[src/rtl/trap_source_scheduler.sv]
// ---------------------------------------------------------------------------
// trap_source_scheduler
//
// Collects every virtualization trap source into one prioritised pending set
// and drives the single NMI request into the trap/mode flip-flop logic. It
// replaces the direct NMI generation that used to sit on the Nabu
// bus-monitor signals.
//
// Sources (pending bit / cause code):
//   bit0 IOV  (cause 1) : rising edge of io_violation outside trap mode, sticky
//   bit1 SW   (cause 2) : sw_trap strobe, sticky
//   bit2 IRQ  (cause 3) : live level of the synchronized irq_sys_n, not stored
//   bit3 TICK (cause 4) : M1 tick counter expiry, sticky
//
// On trap entry (synchronized trap_state rising) the highest-priority enabled
// source is latched into cause, and its sticky bit clears in that same clock.
//
// Ports:
//   clk, rst_n       : clock, asynchronous active-low reset
//   m1_n             : Z80 M1 (async), falling edges drive the tick counter
//   io_violation     : I/O violation strobe (async), rising edge is an event
//   irq_sys_n        : system interrupt (async), level, active low
//   trap_state       : 1 = hypervisor (trap) mode, from the mode logic
//   virtual_enabled  : gates the NMI request and the tick counter
//   sw_trap          : single-clk software trap strobe
//   reg_wr/reg_addr/reg_wdata : hypervisor register write port
//   reg_rdata        : combinational read data selected by reg_addr
//   nmi_n            : registered NMI request, active low
//   cause            : cause code latched at the last trap entry
//   tick_irq         : one-clk pulse on tick counter expiry
//
// Register map:
//   0 : R {1'b0, cause, pending}   W1C on pending bits 0,1,3 (bit2 ignored)
//   1 : R/W {4'b0, mask}
//   2 : R/W reload[7:0]
//   3 : R/W reload[TICK_W-1:8]     (TICK_W assumed in 9..16)
// ---------------------------------------------------------------------------
module trap_source_scheduler #(
    parameter int                SYNC_STAGES = 2,
    parameter int                TICK_W      = 16,
    parameter logic [TICK_W-1:0] TICK_RESET  = 16'hFFFF
) (
    input  logic       clk,
    input  logic       rst_n,
    input  logic       m1_n,
    input  logic       io_violation,
    input  logic       irq_sys_n,
    input  logic       trap_state,
    input  logic       virtual_enabled,
    input  logic       sw_trap,
    input  logic       reg_wr,
    input  logic [1:0] reg_addr,
    input  logic [7:0] reg_wdata,
    output logic [7:0] reg_rdata,
    output logic       nmi_n,
    output logic [2:0] cause,
    output logic       tick_irq
);

    // Fixed priority IOV > SW > IRQ > TICK, code 0 when nothing is enabled.
    function automatic logic [2:0] prio_encode(input logic [3:0] act);
        if (act[0])      return 3'd1;
        else if (act[1]) return 3'd2;
        else if (act[2]) return 3'd3;
        else if (act[3]) return 3'd4;
        else             return 3'd0;
    endfunction

    logic [SYNC_STAGES-1:0] m1_sync;
    logic [SYNC_STAGES-1:0] io_sync;
    logic [SYNC_STAGES-1:0] irq_sync;
    logic [SYNC_STAGES-1:0] trap_sync;

    logic m1_s, io_s, irq_s, trap_s;
    logic m1_p1, io_p1, trap_p1;

    logic iov_pend, sw_pend, tick_pend;
    logic [3:0] mask;
    logic [TICK_W-1:0] reload;
    logic [TICK_W-1:0] tick_cnt;

    // ---- stage: synchronizers and 1-clk delayed copies for edge detect ----
    always_ff @(posedge clk or negedge rst_n) begin
        if (!rst_n) begin
            m1_sync   <= '1;
            irq_sync  <= '1;
            io_sync   <= '0;
            trap_sync <= '0;
            m1_p1     <= 1'b1;
            io_p1     <= 1'b0;
            trap_p1   <= 1'b0;
        end else begin
            m1_sync   <= {m1_sync[SYNC_STAGES-2:0],   m1_n};
            io_sync   <= {io_sync[SYNC_STAGES-2:0],   io_violation};
            irq_sync  <= {irq_sync[SYNC_STAGES-2:0],  irq_sys_n};
            trap_sync <= {trap_sync[SYNC_STAGES-2:0], trap_state};
            m1_p1     <= m1_s;
            io_p1     <= io_s;
            trap_p1   <= trap_s;
        end
    end

    assign m1_s   = m1_sync[SYNC_STAGES-1];
    assign io_s   = io_sync[SYNC_STAGES-1];
    assign irq_s  = irq_sync[SYNC_STAGES-1];
    assign trap_s = trap_sync[SYNC_STAGES-1];

    logic m1_fall, io_rise, trap_rise;
    assign m1_fall   = m1_p1 & ~m1_s;
    assign io_rise   = io_s & ~io_p1;
    assign trap_rise = trap_s & ~trap_p1;

    // ---- combinational request / decode ----
    logic [3:0] pending;
    logic [3:0] active;
    logic [2:0] entry_cause;
    logic       w1c;
    logic       iov_set, tick_step, tick_expire;
    logic       iov_auto, sw_auto, tick_auto;

    assign pending     = {tick_pend, ~irq_s, sw_pend, iov_pend};
    assign active      = pending & mask;
    assign entry_cause = prio_encode(active);
    assign w1c         = reg_wr && (reg_addr == 2'd0);

    // IOV edges seen while already in trap mode are dropped, not deferred.
    assign iov_set     = io_rise & ~trap_s;

    // The tick only runs in guest mode; a zero reload parks it completely.
    assign tick_step   = m1_fall & virtual_enabled & ~trap_s & (reload != '0);
    assign tick_expire = tick_step & (tick_cnt == '0);

    // Only the sticky bit that was chosen as the entry cause self-clears.
    assign iov_auto  = trap_rise & (entry_cause == 3'd1);
    assign sw_auto   = trap_rise & (entry_cause == 3'd2);
    assign tick_auto = trap_rise & (entry_cause == 3'd4);

    // ---- stage: pending, cause, tick counter, NMI and registers ----
    always_ff @(posedge clk or negedge rst_n) begin
        if (!rst_n) begin
            iov_pend  <= 1'b0;
            sw_pend   <= 1'b0;
            tick_pend <= 1'b0;
            mask      <= 4'b0000;
            reload    <= TICK_RESET;
            tick_cnt  <= '0;
            tick_irq  <= 1'b0;
            cause     <= 3'd0;
            nmi_n     <= 1'b1;
        end else begin
            // A new set always wins over a W1C or entry clear in the same clk.
            iov_pend  <= iov_set |
                         (iov_pend & ~(w1c & reg_wdata[0]) & ~iov_auto);
            sw_pend   <= sw_trap |
                         (sw_pend & ~(w1c & reg_wdata[1]) & ~sw_auto);
            tick_pend <= tick_expire |
                         (tick_pend & ~(w1c & reg_wdata[3]) & ~tick_auto);

            if (trap_rise)
                cause <= entry_cause;

            tick_irq <= tick_expire;
            if (tick_expire)
                tick_cnt <= reload;
            else if (tick_step)
                tick_cnt <= tick_cnt - TICK_W'(1);

            // trap_s forces the request off while the hypervisor runs.
            nmi_n <= ~((|active) & virtual_enabled & ~trap_s);

            // Reload writes only land in the counter at its next reload.
            if (reg_wr) begin
                case (reg_addr)
                    2'd1:    mask   <= reg_wdata[3:0];
                    2'd2:    reload <= {reload[TICK_W-1:8], reg_wdata};
                    2'd3:    reload <= {reg_wdata[TICK_W-9:0], reload[7:0]};
                    default: ;
                endcase
            end
        end
    end

    // ---- register readback ----
    always_comb begin
        reg_rdata = 8'h00;
        case (reg_addr)
            2'd0: reg_rdata = {1'b0, cause, pending};
            2'd1: reg_rdata = {4'b0000, mask};
            2'd2: reg_rdata = reload[7:0];
            2'd3: reg_rdata = 8'(reload >> 8);
            default: reg_rdata = 8'h00;
        endcase
    end

endmodule

[config.mk]
export PLATFORM = ihp-sg13g2
export DESIGN_NAME = trap_source_scheduler
export DESIGN_NICKNAME = d
export VERILOG_FILES = /design/src/rtl/trap_source_scheduler.sv
export SDC_FILE = /design/constraint.sdc
export NUM_CORES = 1
export LEC_CHECK = 0
export BUFFER_PORTS_ARGS = -buffer_cell sg13g2_buf_2
export CORE_MARGIN = 24
export CORE_UTILIZATION = 57
export CTS_BUF_LIST = sg13g2_buf_16
export CTS_CLUSTER_DIAMETER = 150
export DETAILED_ROUTE_END_ITERATION = 10
export PLACE_DENSITY = 0.89
export SLEW_MARGIN = 20
export SYNTH_ARGS = -nofsm -noshare
export SYNTH_HDL_FRONTEND = slang
export SYNTH_SLANG_ARGS = --single-unit
[constraint.sdc]
create_clock -name clk -period 1.3 [get_ports clk]
set_input_delay 0.195 -clock clk [delete_from_list [all_inputs] [get_ports clk]]
set_output_delay 0.195 -clock clk [all_outputs]
set_load 0.01 [all_outputs]
==> key figures, run 1 <==
Critical path
  • Critical path endpoint category: flip-flop
  • Critical Path Fanout Max: 4
  • CP peak stage delay: roughly 0.22 ns
  • CP Class: reg -> reg
  • Critical path launch point type: flip-flop
  • R2r worst-path depth: 5
  • CP cell instances: or4_1 -> nor4_2 -> and2_1 -> nand3b_1 -> mux2_1
  • Worst r2r dst: tick_cnt[11]$_DFFE_PN0P_
  • Crit. Startpoint: tick_cnt[0]$_DFFE_PN0P_
  • Crit path DAT: 1.30 ns
  • Worst path slowest cell: or4_1
  • Worst r2r src: tick_cnt[0]$_DFFE_PN0P_
  • R2R Setup Slk: roughly 0.044 ns
  • CP required: around 1.4 ns

Timing
  • Slew @ Worst Pin: between 0.2 and 0.25 ns
  • # setup viols final: 0
  • Final TNS setup: 0 ns
  • Rel. slew slack: 90.2%
  • Max-fanout violation count: 0
  • Fin crit share: 96.6%
  • Skew final: just over 0.007 ns
  • Fmax: between 700 and 800 MHz
  • Slew Limit Fails: 0
  • Min Tclk post-route: roughly 1.3 ns
  • RSZ-0062 raised after global routing: true
  • Final hold viol count: 0

Logic synthesis
  • Syn Inst Count: 238
  • Yosys cell types: 27
  • Synth Net Count: 257
  • Register area share after synthesis: 59.6%
  • Syn avg cell area: about 19 um^2
  • Flops & latches, synth: 55
  • Yosys Warn Count: 1
  • Mapped Area: about 4500 um^2

Place
  • Placer Congestion: 0.509
  • HPWL after detailed placement: 6510 um
  • Dpl cells: just under 300
  • Port buffer count: 31

GRT
  • Largest net degree at the start of global routing: 9
  • GRT Residual Overflow: 0
  • Gr usage total: roughly 6.1%
  • First-pass GRT wire length: around 13000 um
  • Vias in the first global route: 2030
  • Antenna violations before repair: 0

CTS
  • Worst-skew pair later-pin latency: between 0.15 and 0.2 ns
  • H-tree depth: 3
  • TritonCTS clock tree: built
  • Bufs on Longest Clock Path: 2
  • Clk root buf: buf_16
  • Reg clk slew, reported paths: 0.02 ns
  • Clock sinks: 55
  • Num CTS Buffers: 9

Floorplanning
  • Die Y: roughly 140 um
  • Initial Utilization: between 60% and 70%
  • # IOs: 32
  • Core area: 7380 um^2
  • Placement Rows: 22
  • Tapcell Cnt: 0
  • Die width: roughly 140 um
  • Die area: around 19000 um^2

Layout
  • Most common cell after layout, fill and taps aside: dfrbpq_1
  • Most frequent cells in the layout: dfrbpq_1 (51), buf_2 (37), buf_1 (34)
  • Final Net Count: roughly 330
  • Synthesis-to-finish area growth: 22.2%
  • Ratio of cells with drive above 1 in the final layout: approximately a fifth
  • N_diodes: 0
  • Fin cells: ~310

Power
  • Worst vdd ir: roughly 11000 uV
  • Total power: 0.00454 W
  • Static Leak: approximately 160 nW
  • Cell Pwr Density: around 820 nW/um^2

Min path
  • Hold Path Depth: 1
  • Worst hold-check path type: in -> reg
  • Hold Path End: trap_sync[0]$_DFF_PN0_
  • HP Start: trap_state

Drt
  • Residual DRC: 0
  • Total wire length: between 8000 and 9000 um
  • Drt via density: between 6 and 7
  • DRT iter0 DRCs: around 160
  • Antenna-violating nets left: 0
  • WL/cell: around 27 um
  • DR pass1 iterations: 4
  • Via Count: approximately 2000

Job
  • Max-cap viol count: 0

Status
  • Outcome: completed
## repair_timing
action	4_1_cts	5_1_grt
pin swaps	3	7
setup endpoints to repair	7	14
setup buffers	2	5
resized for setup	0	10
hold buffers	0	0
hold endpoints to repair	0	0
## power by group
| group | internal [W] | switching, W | total [W] |
|---|---|---|---|
| logic | 0.000201 | 0.000236 | 0.000436 |
| registers | 0.00253 | 0.000105 | 0.00263 |
| clock network | 0.00101 | 0.000461 | 0.00147 |
| total | 0.00374 | 0.000802 | 0.00454 |
## cells in the mapped netlist
| master | n | area [um^2] |
|---|---|---|
| nor3_2 | 1 | 16.3 |
| a21oi_1 | 18 | 163 |
| or4_1 | 4 | 58.1 |
| nand4_1 | 8 | 87.1 |
| nor2_1 | 6 | 43.5 |
| nor2_2 | 1 | 10.9 |
| nor4_1 | 4 | 43.5 |
| and2_1 | 5 | 45.4 |
| nor2b_1 | 3 | 27.2 |
| or2_2 | 1 | 10.9 |
| mux4_1 | 4 | 152 |
| xnor2_1 | 5 | 72.6 |
| nand3b_1 | 2 | 25.4 |
| inv_1 | 23 | 125 |
| nand3_1 | 6 | 54.4 |
| or2_1 | 1 | 9.07 |
| dfrbpq_1 | 55 | 2690 |
| o21ai_1 | 24 | 218 |
| nor3_1 | 7 | 63.5 |
| buf_1 | 8 | 58.1 |
| nand2b_1 | 4 | 36.3 |
| a21o_1 | 4 | 50.8 |
| nand2_1 | 26 | 189 |
| mux2_1 | 7 | 127 |
| xor2_1 | 2 | 29.0 |
| nor4_2 | 1 | 21.8 |
| a22oi_1 | 8 | 86.8 |
## metal layers
layer   part of all wire (%)  track usage [%]  wire length [um]
Metal2                    52             14.8              4460
Metal3                    44             9.86              3750
Metal4                   3.5            0.189               296
Metal5                     0                0                 0
## flip-flops by register name, indices dropped and copies added, names as in the netlist
name and flops:
io_p1 1, trap_p1 1, cause 3, m1_sync 2
io_sync 2, iov_pend 1, tick_pend 1, tick_irq 1
nmi_n 1, m1_p1 1, irq_sync 2, reload 16
mask 4, tick_cnt 16, trap_sync 2, sw_pend 1
## cell type report
type                       instances  area [um^2]
clock buffer                       9          408
sequential                        55         2700
timing repair buffer              73          611
inverter                          23          125
multi-input combinational        152         1670
clock inverter                     1         5.44
fill                             288         1860
## stage by stage
| stage | hold WS [ns] | setup WS, ns | cell area (um^2) | util (%) |
|---|---|---|---|---|
| after floorplan | 0.184 | 0.0940 | 4520 | - |
| after global placement | 0.184 | 0.0715 | 5000 | 67.8 |
| after detailed placement | 0.186 | -0.0236 | 5000 | 67.8 |
| after CTS | 0.108 | 0.0185 | 5450 | 73.8 |
| after global routing | 0.103 | -0.0483 | 5520 | 74.8 |
| final | 0.117 | 0.0445 | 5520 | 74.8 |
## worst max path at each step
stage               depth (start not counted)                  endpoint
detailed placement                          5  tick_cnt[15]$_DFFE_PN0P_
global route                                6  tick_cnt[15]$_DFFE_PN0P_
global placement                            5  tick_cnt[15]$_DFFE_PN0P_
floorplan                                   5  tick_cnt[15]$_DFFE_PN0P_
CTS                                         5  tick_cnt[11]$_DFFE_PN0P_
finish                                      5  tick_cnt[11]$_DFFE_PN0P_
## kinds of logic after synthesis
logic type / after synthesis / share of synthesized area [%]
XOR/XNOR: 7 / 2.25
buffers and inverters: 31 / 4.05
AO/OA/AOI/OAI: 54 / 11.5
AND/OR/NAND/NOR: 80 / 16.4
flip-flops: 55 / 59.6
multiplexers: 11 / 6.18
## worst max-delay path, delay by kind of cell, from the launching register on
family | cells | cell delay [ns]
flip-flops | 1 | 0.19
multiplexers | 1 | 0.17
AND/OR/NAND/NOR | 4 | 0.78
Note: power is estimated with default switching activity, not from simulation.
==> inputs of run 2 (changes only) <==
--- a/config.mk
+++ b/config.mk
@@ -6,7 +6,7 @@
 export NUM_CORES = 1
 export LEC_CHECK = 0
 export BUFFER_PORTS_ARGS = -buffer_cell sg13g2_buf_2
-export CORE_MARGIN = 24
+export CAP_MARGIN = 20
 export CORE_UTILIZATION = 57
 export CTS_BUF_LIST = sg13g2_buf_16
 export CTS_CLUSTER_DIAMETER = 150
==> run 2 against run 1 <==
Critical path depth up 1. Combinational power grew 3%. Die area decreased by 18%. Clock skew shrank 0.0014 ns. Global-route usage increased by 1.5 points. Power decreased by 0.48%. Wire length is 1.9% lower. Setup slack worse by 0.034 ns. Critical path type unchanged.
==> key figures, run 2 (synthesis gave the netlist of run 1 again) <==
Status
  • Outcome: completed (unchanged)

Layout
  • Most common cell after layout, fill and taps aside: dfrbpq_1 (unchanged)
  • Largest registers: reload: 16 flops, tick_cnt: 16 flops, mask: 4 flops (unchanged)
  • Synthesis-to-finish area growth: 22.6% (was 22.2%)
  • Most frequent cells in the layout: dfrbpq_1 (54), buf_2 (38), buf_1 (37) (was dfrbpq_1 (51), buf_2 (37), buf_1 (34))
  • Final Net Count: 336 (was 333)
  • Ratio of cells with drive above 1 in the final layout: 18.0% (was 19.2%)
  • N_diodes: 0 (unchanged)
  • Fin cells: 316 (was 313)

Floorplanning
  • Tapcell Cnt: 0 (unchanged)
  • Die area: 15400 um^2 (was 18800 um^2)
  • Placement Rows: 23 (was 22)
  • Die Y: 124 um (was 137 um)
  • Die width: 124 um (was 137 um)
  • Core area: 7680 um^2 (was 7380 um^2)
  • Initial Utilization: 58.9% (was 61.2%)
  • # IOs: 32 (unchanged)

Power
  • Cell Pwr Density: 815 nW/um^2 (was 822 nW/um^2)
  • Static Leak: 176 nW (was 162 nW)
  • Worst vdd ir: 6080 uV (was 11100 uV)

Critical path
  • Critical path launch point type: flip-flop (unchanged)
  • Worst r2r dst: tick_cnt[15]$_DFFE_PN0P_ (was tick_cnt[11]$_DFFE_PN0P_)
  • Critical path endpoint category: flip-flop (unchanged)
  • Crit path DAT: 1.34 ns (was 1.30 ns)
  • R2R Setup Slk: 0.01 ns (was 0.04 ns)
  • CP Class: reg -> reg (unchanged)
  • R2r worst-path depth: 6 (was 5)
  • CP required: 1.35 ns (about the same)
  • Critical Path Fanout Max: 3 (was 4)
  • Worst r2r src: tick_cnt[3]$_DFFE_PN0P_ (was tick_cnt[0]$_DFFE_PN0P_)

Timing
  • Rel. slew slack: 84.2% (was 90.2%)
  • Max-fanout violation count: 0 (unchanged)
  • # setup viols final: 0 (unchanged)
  • Min Tclk post-route: 1.29 ns (was 1.26 ns)
  • Slew @ Worst Pin: 0.396 ns (was 0.245 ns)
  • Skew final: 0.00574 ns (was 0.00713 ns)
  • Fin crit share: 99.2% (was 96.6%)
  • Final TNS setup: 0 ns (unchanged)
  • Fin Hold WS: 0.125 ns (was 0.117 ns)
  • Fmax: 776 MHz (was 796 MHz)
  • Slew Limit Fails: 0 (unchanged)
  • Final hold viol count: 0 (unchanged)

GRT
  • Largest net degree at the start of global routing: 9 (unchanged)
  • Antenna violations before repair: 0 (unchanged)
  • First-pass GRT wire length: 13000 um (was 13200 um)
  • Gr usage total: 7.62% (was 6.08%)
  • GRT Residual Overflow: 0 (unchanged)
  • Vias in the first global route: 2031 (was 2030)

Drt
  • Metal3 routed WL: 3310 um (was 3750 um)
  • Drt via density: 6.55 (was 6.36)
  • DRT iter0 DRCs: 74 (was 163)
  • Routed length on Metal4: 247 um (was 296 um)
  • Via Count: 2071 (was 1991)
  • Antenna-violating nets left: 0 (unchanged)
  • WL/cell: 26.4 um (was 27.2 um)
  • Wl on Metal2: 4790 um (was 4460 um)
  • DR pass1 iterations: 6 (was 4)
  • Residual DRC: 0 (unchanged)
  • Total wire length: 8350 um (was 8500 um)

Place
  • Placer Congestion: 0.488 (was 0.509)
  • Port buffer count: 31 (unchanged)
  • HPWL after detailed placement: 6380 um (was 6510 um)
  • Dpl cells: 298 (was 296)

CTS
  • Reg clk slew, reported paths: 0.02 ns (about the same)
  • Num CTS Buffers: 9 (unchanged)
  • Bufs on Longest Clock Path: 2 (unchanged)
  • Worst-skew pair later-pin latency: 0.16 ns (was 0.17 ns)
  • H-tree depth: 3 (unchanged)
  • Clock sinks: 55 (unchanged)
  • Clk root buf: buf_16 (unchanged)
  • TritonCTS clock tree: built (unchanged)

Min path
  • Hold Path End: trap_sync[0]$_DFF_PN0_ (unchanged)
  • Hold Path Depth: 1 (unchanged)
  • Worst hold-check path type: in -> reg (unchanged)
  • HP Start: trap_state (unchanged)

Job
  • Max-cap viol count: 0 (unchanged)
## run 2: changes by cell type in the layout (fill, tap and decap cells not counted)
cell / change
nor2b_2: +1
a21oi_1: -1
buf_8: +1
buf_2: +1
nor2b_1: -1
nand2b_2: -1
dfrbpq_2: -3
nor3_1: +1
buf_1: +3
a21oi_2: +1
nor3_2: -1
dfrbpq_1: +3
buf_4: -2
nand2b_1: +1
## run 2: power by group
| part | switching, W | internal (W) | total [W] |
|---|---|---|---|
| clock | 0.000445 | 0.00101 | 0.00145 |
| sequential | 0.0000945 | 0.00252 | 0.00262 |
| combinational | 0.000245 | 0.000202 | 0.000447 |
## run 2: worst max-delay path, stage by stage (launching register included)
cell and delay [ns]:
dfrbpq_1 0.19, or4_1 0.25, nor4_2 0.17, nand4_1 0.22
buf_2 0.15, or4_1 0.16, nand2_1 0.04
## run 2: routing by layer
metal | track usage (%) | share of wire (%) | vias up
Metal3 | 10.6 | 40 | 49
Metal1 | - | - | 1046
Metal4 | 0.184 | 3.0 | 0
Metal2 | 21.1 | 57 | 976
Metal5 | 0 | 0 | -
## run 2: layout make-up
cell class / instances / area, um^2
Clock inverter: 1 / 5.44
Timing Repair Buffer: 76 / 637
Clock buffer: 9 / 408
Sequential cell: 55 / 2700
Multi-Input combinational cell: 152 / 1670
Fill cell: 324 / 2140
Inverter: 23 / 125
## run 2: stage by stage
stage / total power (W) / instance area (um^2) / util (%) / setup slack [ns]
5_1_grt: 0.00466 / 5540 / 72.2 / -0.0703
3_5_place_dp: 0.00306 / 5030 / 65.5 / 0.00142
3_3_place_gp: 0.00303 / 5030 / 65.5 / 0.0797
6_report: 0.00452 / 5540 / 72.2 / 0.0106
2_1_floorplan: 0.00284 / 4520 / - / 0.0940
4_1_cts: 0.00453 / 5460 / 71.1 / 0.00743
## run 2: repair_timing
action,4_1_cts,5_1_grt
setup endpoints to repair,2,14
setup buffers,2,6
resized for setup,0,8
hold buffers,0,0
pin swaps,1,7
gates cloned,0,0
## run 2: worst max path at each step
stage	start	endpoint	slack, ns	cells after the start
6_report	tick_cnt[3]$_DFFE_PN0P_	tick_cnt[15]$_DFFE_PN0P_	0.01	6
5_1_grt	trap_sync[1]$_DFF_PN0_	tick_cnt[15]$_DFFE_PN0P_	-0.07	6
3_3_place_gp	tick_cnt[1]$_DFFE_PN0P_	tick_cnt[15]$_DFFE_PN0P_	0.08	5
2_1_floorplan	tick_cnt[1]$_DFFE_PN0P_	tick_cnt[15]$_DFFE_PN0P_	0.09	5
4_1_cts	tick_cnt[5]$_DFFE_PN0P_	tick_cnt[15]$_DFFE_PN0P_	0.007	5
3_5_place_dp	tick_cnt[0]$_DFFE_PN0P_	tick_cnt[5]$_DFFE_PN0P_	0.001	7
==> inputs of run 3 (changes only) <==
--- a/config.mk
+++ b/config.mk
@@ -5,6 +5,7 @@
 export SDC_FILE = /design/constraint.sdc
 export NUM_CORES = 1
 export LEC_CHECK = 0
+export ABC_CLOCK_PERIOD_IN_PS = 1300
 export BUFFER_PORTS_ARGS = -buffer_cell sg13g2_buf_2
 export CAP_MARGIN = 20
 export CORE_UTILIZATION = 57
@@ -12,6 +13,7 @@
 export CTS_CLUSTER_DIAMETER = 150
 export DETAILED_ROUTE_END_ITERATION = 10
 export PLACE_DENSITY = 0.89
+export REMOVE_ABC_BUFFERS = 1
 export SLEW_MARGIN = 20
 export SYNTH_ARGS = -nofsm -noshare
 export SYNTH_HDL_FRONTEND = slang
==> run 3 against run 2 <==
Register-to-register slack better by 0.02 ns. Power is 0.29% higher. Largest cell class unchanged. Sequential share of layout area is 0.19 points higher. Combinational power is 4% lower. Maximum frequency is 2.0% higher.
==> key figures, run 3 (synthesis gave the netlist of run 1 again) <==
CTS
  • Hold-fix buffers, CTS: 0 (unchanged)
  • Clock sinks: 55 (unchanged)
  • Reg clk slew, reported paths: 0.02 ns (about the same)
  • Num CTS Buffers: 9 (unchanged)
  • TritonCTS clock tree: built (unchanged)
  • Bufs on Longest Clock Path: 2 (unchanged)
  • Worst-skew pair later-pin latency: 0.16 ns (about the same)
  • Clk root buf: buf_16 (unchanged)
  • H-tree depth: 3 (unchanged)

Critical path
  • Crit path DAT: 1.31 ns (was 1.34 ns)
  • CP peak stage delay: 0.30 ns (was 0.25 ns)
  • Critical path endpoint category: flip-flop (unchanged)
  • CP cell instances: nand4_1 -> or4_1 -> nand4_1 -> buf_2 -> buf_2 -> or4_1 -> a21o_1 (was or4_1 -> nor4_2 -> nand4_1 -> buf_2 -> or4_1 -> nand2_1)
  • R2r worst-path depth: 7 (was 6)
  • CP required: 1.34 ns (was 1.35 ns)
  • CP Class: reg -> reg (unchanged)
  • Worst path slowest cell: or4_1 (unchanged)
  • Critical Path Fanout Max: 4 (was 3)
  • Critical path launch point type: flip-flop (unchanged)

Floorplanning
  • Placement Rows: 23 (unchanged)
  • Die Y: 124 um (unchanged)
  • Die area: 15400 um^2 (unchanged)
  • Tapcell Cnt: 0 (unchanged)
  • # IOs: 32 (unchanged)
  • Die width: 124 um (unchanged)
  • Core area: 7680 um^2 (unchanged)
  • Initial Utilization: 58.9% (unchanged)

Place
  • HPWL after detailed placement: 6380 um (about the same)
  • DP Area: 5030 um^2 (unchanged)
  • Port buffer count: 31 (unchanged)
  • Placer Congestion: 0.479 (was 0.488)

Timing
  • Rel. slew slack: 88.7% (was 84.2%)
  • Max-fanout violation count: 0 (unchanged)
  • Min Tclk post-route: 1.26 ns (was 1.29 ns)
  • Slew @ Worst Pin: 0.283 ns (was 0.396 ns)
  • Skew final: 0.00222 ns (was 0.00574 ns)
  • Slew Limit Fails: 0 (unchanged)
  • Final hold viol count: 0 (unchanged)
  • Fin crit share: 97.3% (was 99.2%)
  • # setup viols final: 0 (unchanged)
  • Fmax: 791 MHz (was 776 MHz)

Drt
  • Antenna-violating nets left: 0 (unchanged)
  • DR pass1 iterations: 4 (was 6)
  • DRT iter0 DRCs: 149 (was 74)
  • Drt via density: 6.76 (was 6.55)
  • Total wire length: 8800 um (was 8350 um)
  • Residual DRC: 0 (unchanged)
  • Via Count: 2137 (was 2071)
  • WL/cell: 27.8 um (was 26.4 um)

Min path
  • Worst hold-check path type: in -> reg (unchanged)
  • Hold Path Depth: 1 (unchanged)

Power
  • Clk pwr share: 32.4% (was 32.1%)
  • Static Leak: 178 nW (was 176 nW)
  • Sequential power share: 58.2% (was 57.9%)
  • Pint: 0.00373 W (about the same)
  • Net switching fraction of the power: 17.6% (was 17.4%)
  • Worst vdd ir: 6450 uV (was 6080 uV)
  • Cell Pwr Density: 819 nW/um^2 (was 815 nW/um^2)
  • Combinational share of power: 9.5% (was 9.9%)
  • Sw Pwr: 0.000799 W (was 0.000784 W)
  • Total power: 0.00453 W (was 0.00452 W)

Layout
  • Synthesis-to-finish area growth: 22.4% (was 22.6%)
  • N_diodes: 0 (unchanged)
  • Most common cell after layout, fill and taps aside: dfrbpq_1 (unchanged)
  • Seq. cell area: 2700 um^2 (about the same)
  • Ratio of cells with drive above 1 in the final layout: 19.0% (was 18.0%)
  • Fill count: 308 (was 324)
  • Largest registers: reload: 16 flops, tick_cnt: 16 flops, mask: 4 flops (unchanged)
  • Most frequent cells in the layout: dfrbpq_1 (51), buf_2 (39), buf_1 (37) (was dfrbpq_1 (54), buf_2 (38), buf_1 (37))
  • Final Net Count: 336 (unchanged)
  • Final instance area: 5530 um^2 (was 5540 um^2)
  • Multi-input combinational cell area: 1670 um^2 (about the same)

GRT
  • Metal3 Use GR: 10.9% (was 10.6%)
  • GRT Residual Overflow: 0 (unchanged)
  • Gr usage total: 7.98% (was 7.62%)
  • Vias in the first global route: 2061 (was 2031)
  • Largest net degree at the start of global routing: 9 (unchanged)
  • First-pass GRT wire length: 13800 um (was 13000 um)
  • Antenna violations before repair: 0 (unchanged)
  • Layer with the highest usage: Metal2 (unchanged)
  • Metal4 usage: 0.214% (was 0.184%)
  • Routing usage on Metal2: 22.4% (was 21.1%)

Job
  • Max-cap viol count: 0 (unchanged)

Status
  • Outcome: completed (unchanged)
-- run 3: final cells by class --
type | instances | share of cell area, %
clock buffer | 9 | 7.38
inverter | 23 | 2.26
multi-input combinational | 152 | 30.2
timing repair buffer | 76 | 11.3
sequential | 55 | 48.9
clock inverter | 1 | 0.0984
-- run 3: what timing repair did --
| action | CTS | global route |
|---|---|---|
| gates resized for setup | 0 | 11 |
| pin swaps | 1 | 10 |
| setup buffers | 1 | 5 |
| endpoints found under the setup margin | 4 | 10 |
-- run 3: final timing paths --
kind / start / to / slack [ns]
min: trap_state / trap_sync[0]$_DFF_PN0_ / 0.12
max: reload[15]$_DFFE_PN1P_ / tick_cnt[13]$_DFFE_PN0P_ / 0.04
min in group asynchronous: rst_n / tick_pend$_DFF_PN0_ / 0.26
max reg2reg: reload[15]$_DFFE_PN1P_ / tick_cnt[13]$_DFFE_PN0P_ / 0.04
min reg2reg: trap_sync[0]$_DFF_PN0_ / trap_sync[1]$_DFF_PN0_ / 0.19
max in group asynchronous: rst_n / tick_cnt[13]$_DFFE_PN0P_ / 0.62
-- run 3: metrics by stage --
| stage | hold slack (ns) | utilization [%] | TNS, ns | setup WS (ns) | cells |
|---|---|---|---|---|---|
| floorplan | 0.184 | - | 0 | 0.0940 | 230 |
| global placement | 0.185 | 65.5 | 0 | 0.0761 | 300 |
| detailed placement | 0.187 | 65.5 | 0 | 0.0119 | 300 |
| CTS | 0.111 | 71.0 | 0 | 0.0226 | 311 |
| global route | 0.107 | 72.0 | -0.171 | -0.0338 | 316 |
| finish | 0.122 | 72.0 | 0 | 0.0353 | 316 |
-- run 3: metal layers --
layer   vias up  wire length [um]
Metal1     1037                 -
Metal2     1016              4810
Metal3       84              3510
Metal4        0               481
Metal5        -                 0
-- run 3: critical path, delay by kind of cell, from the launching register on --
kind	cells	cell delay (ns)
compound gates	1	0.10
simple gates	4	0.63
buf+inv	2	0.19
flops	1	0.23
-- run 3: power by group through the flow --
stage                     registers (W)  clock network, W  logic (W)
after CTS                       0.00263           0.00148   0.000420
after global placement          0.00263                 0   0.000394
after detailed placement        0.00264                 0   0.000412
after global routing            0.00265           0.00153   0.000472
final                           0.00264           0.00147   0.000429
after floorplan                 0.00262                 0   0.000217
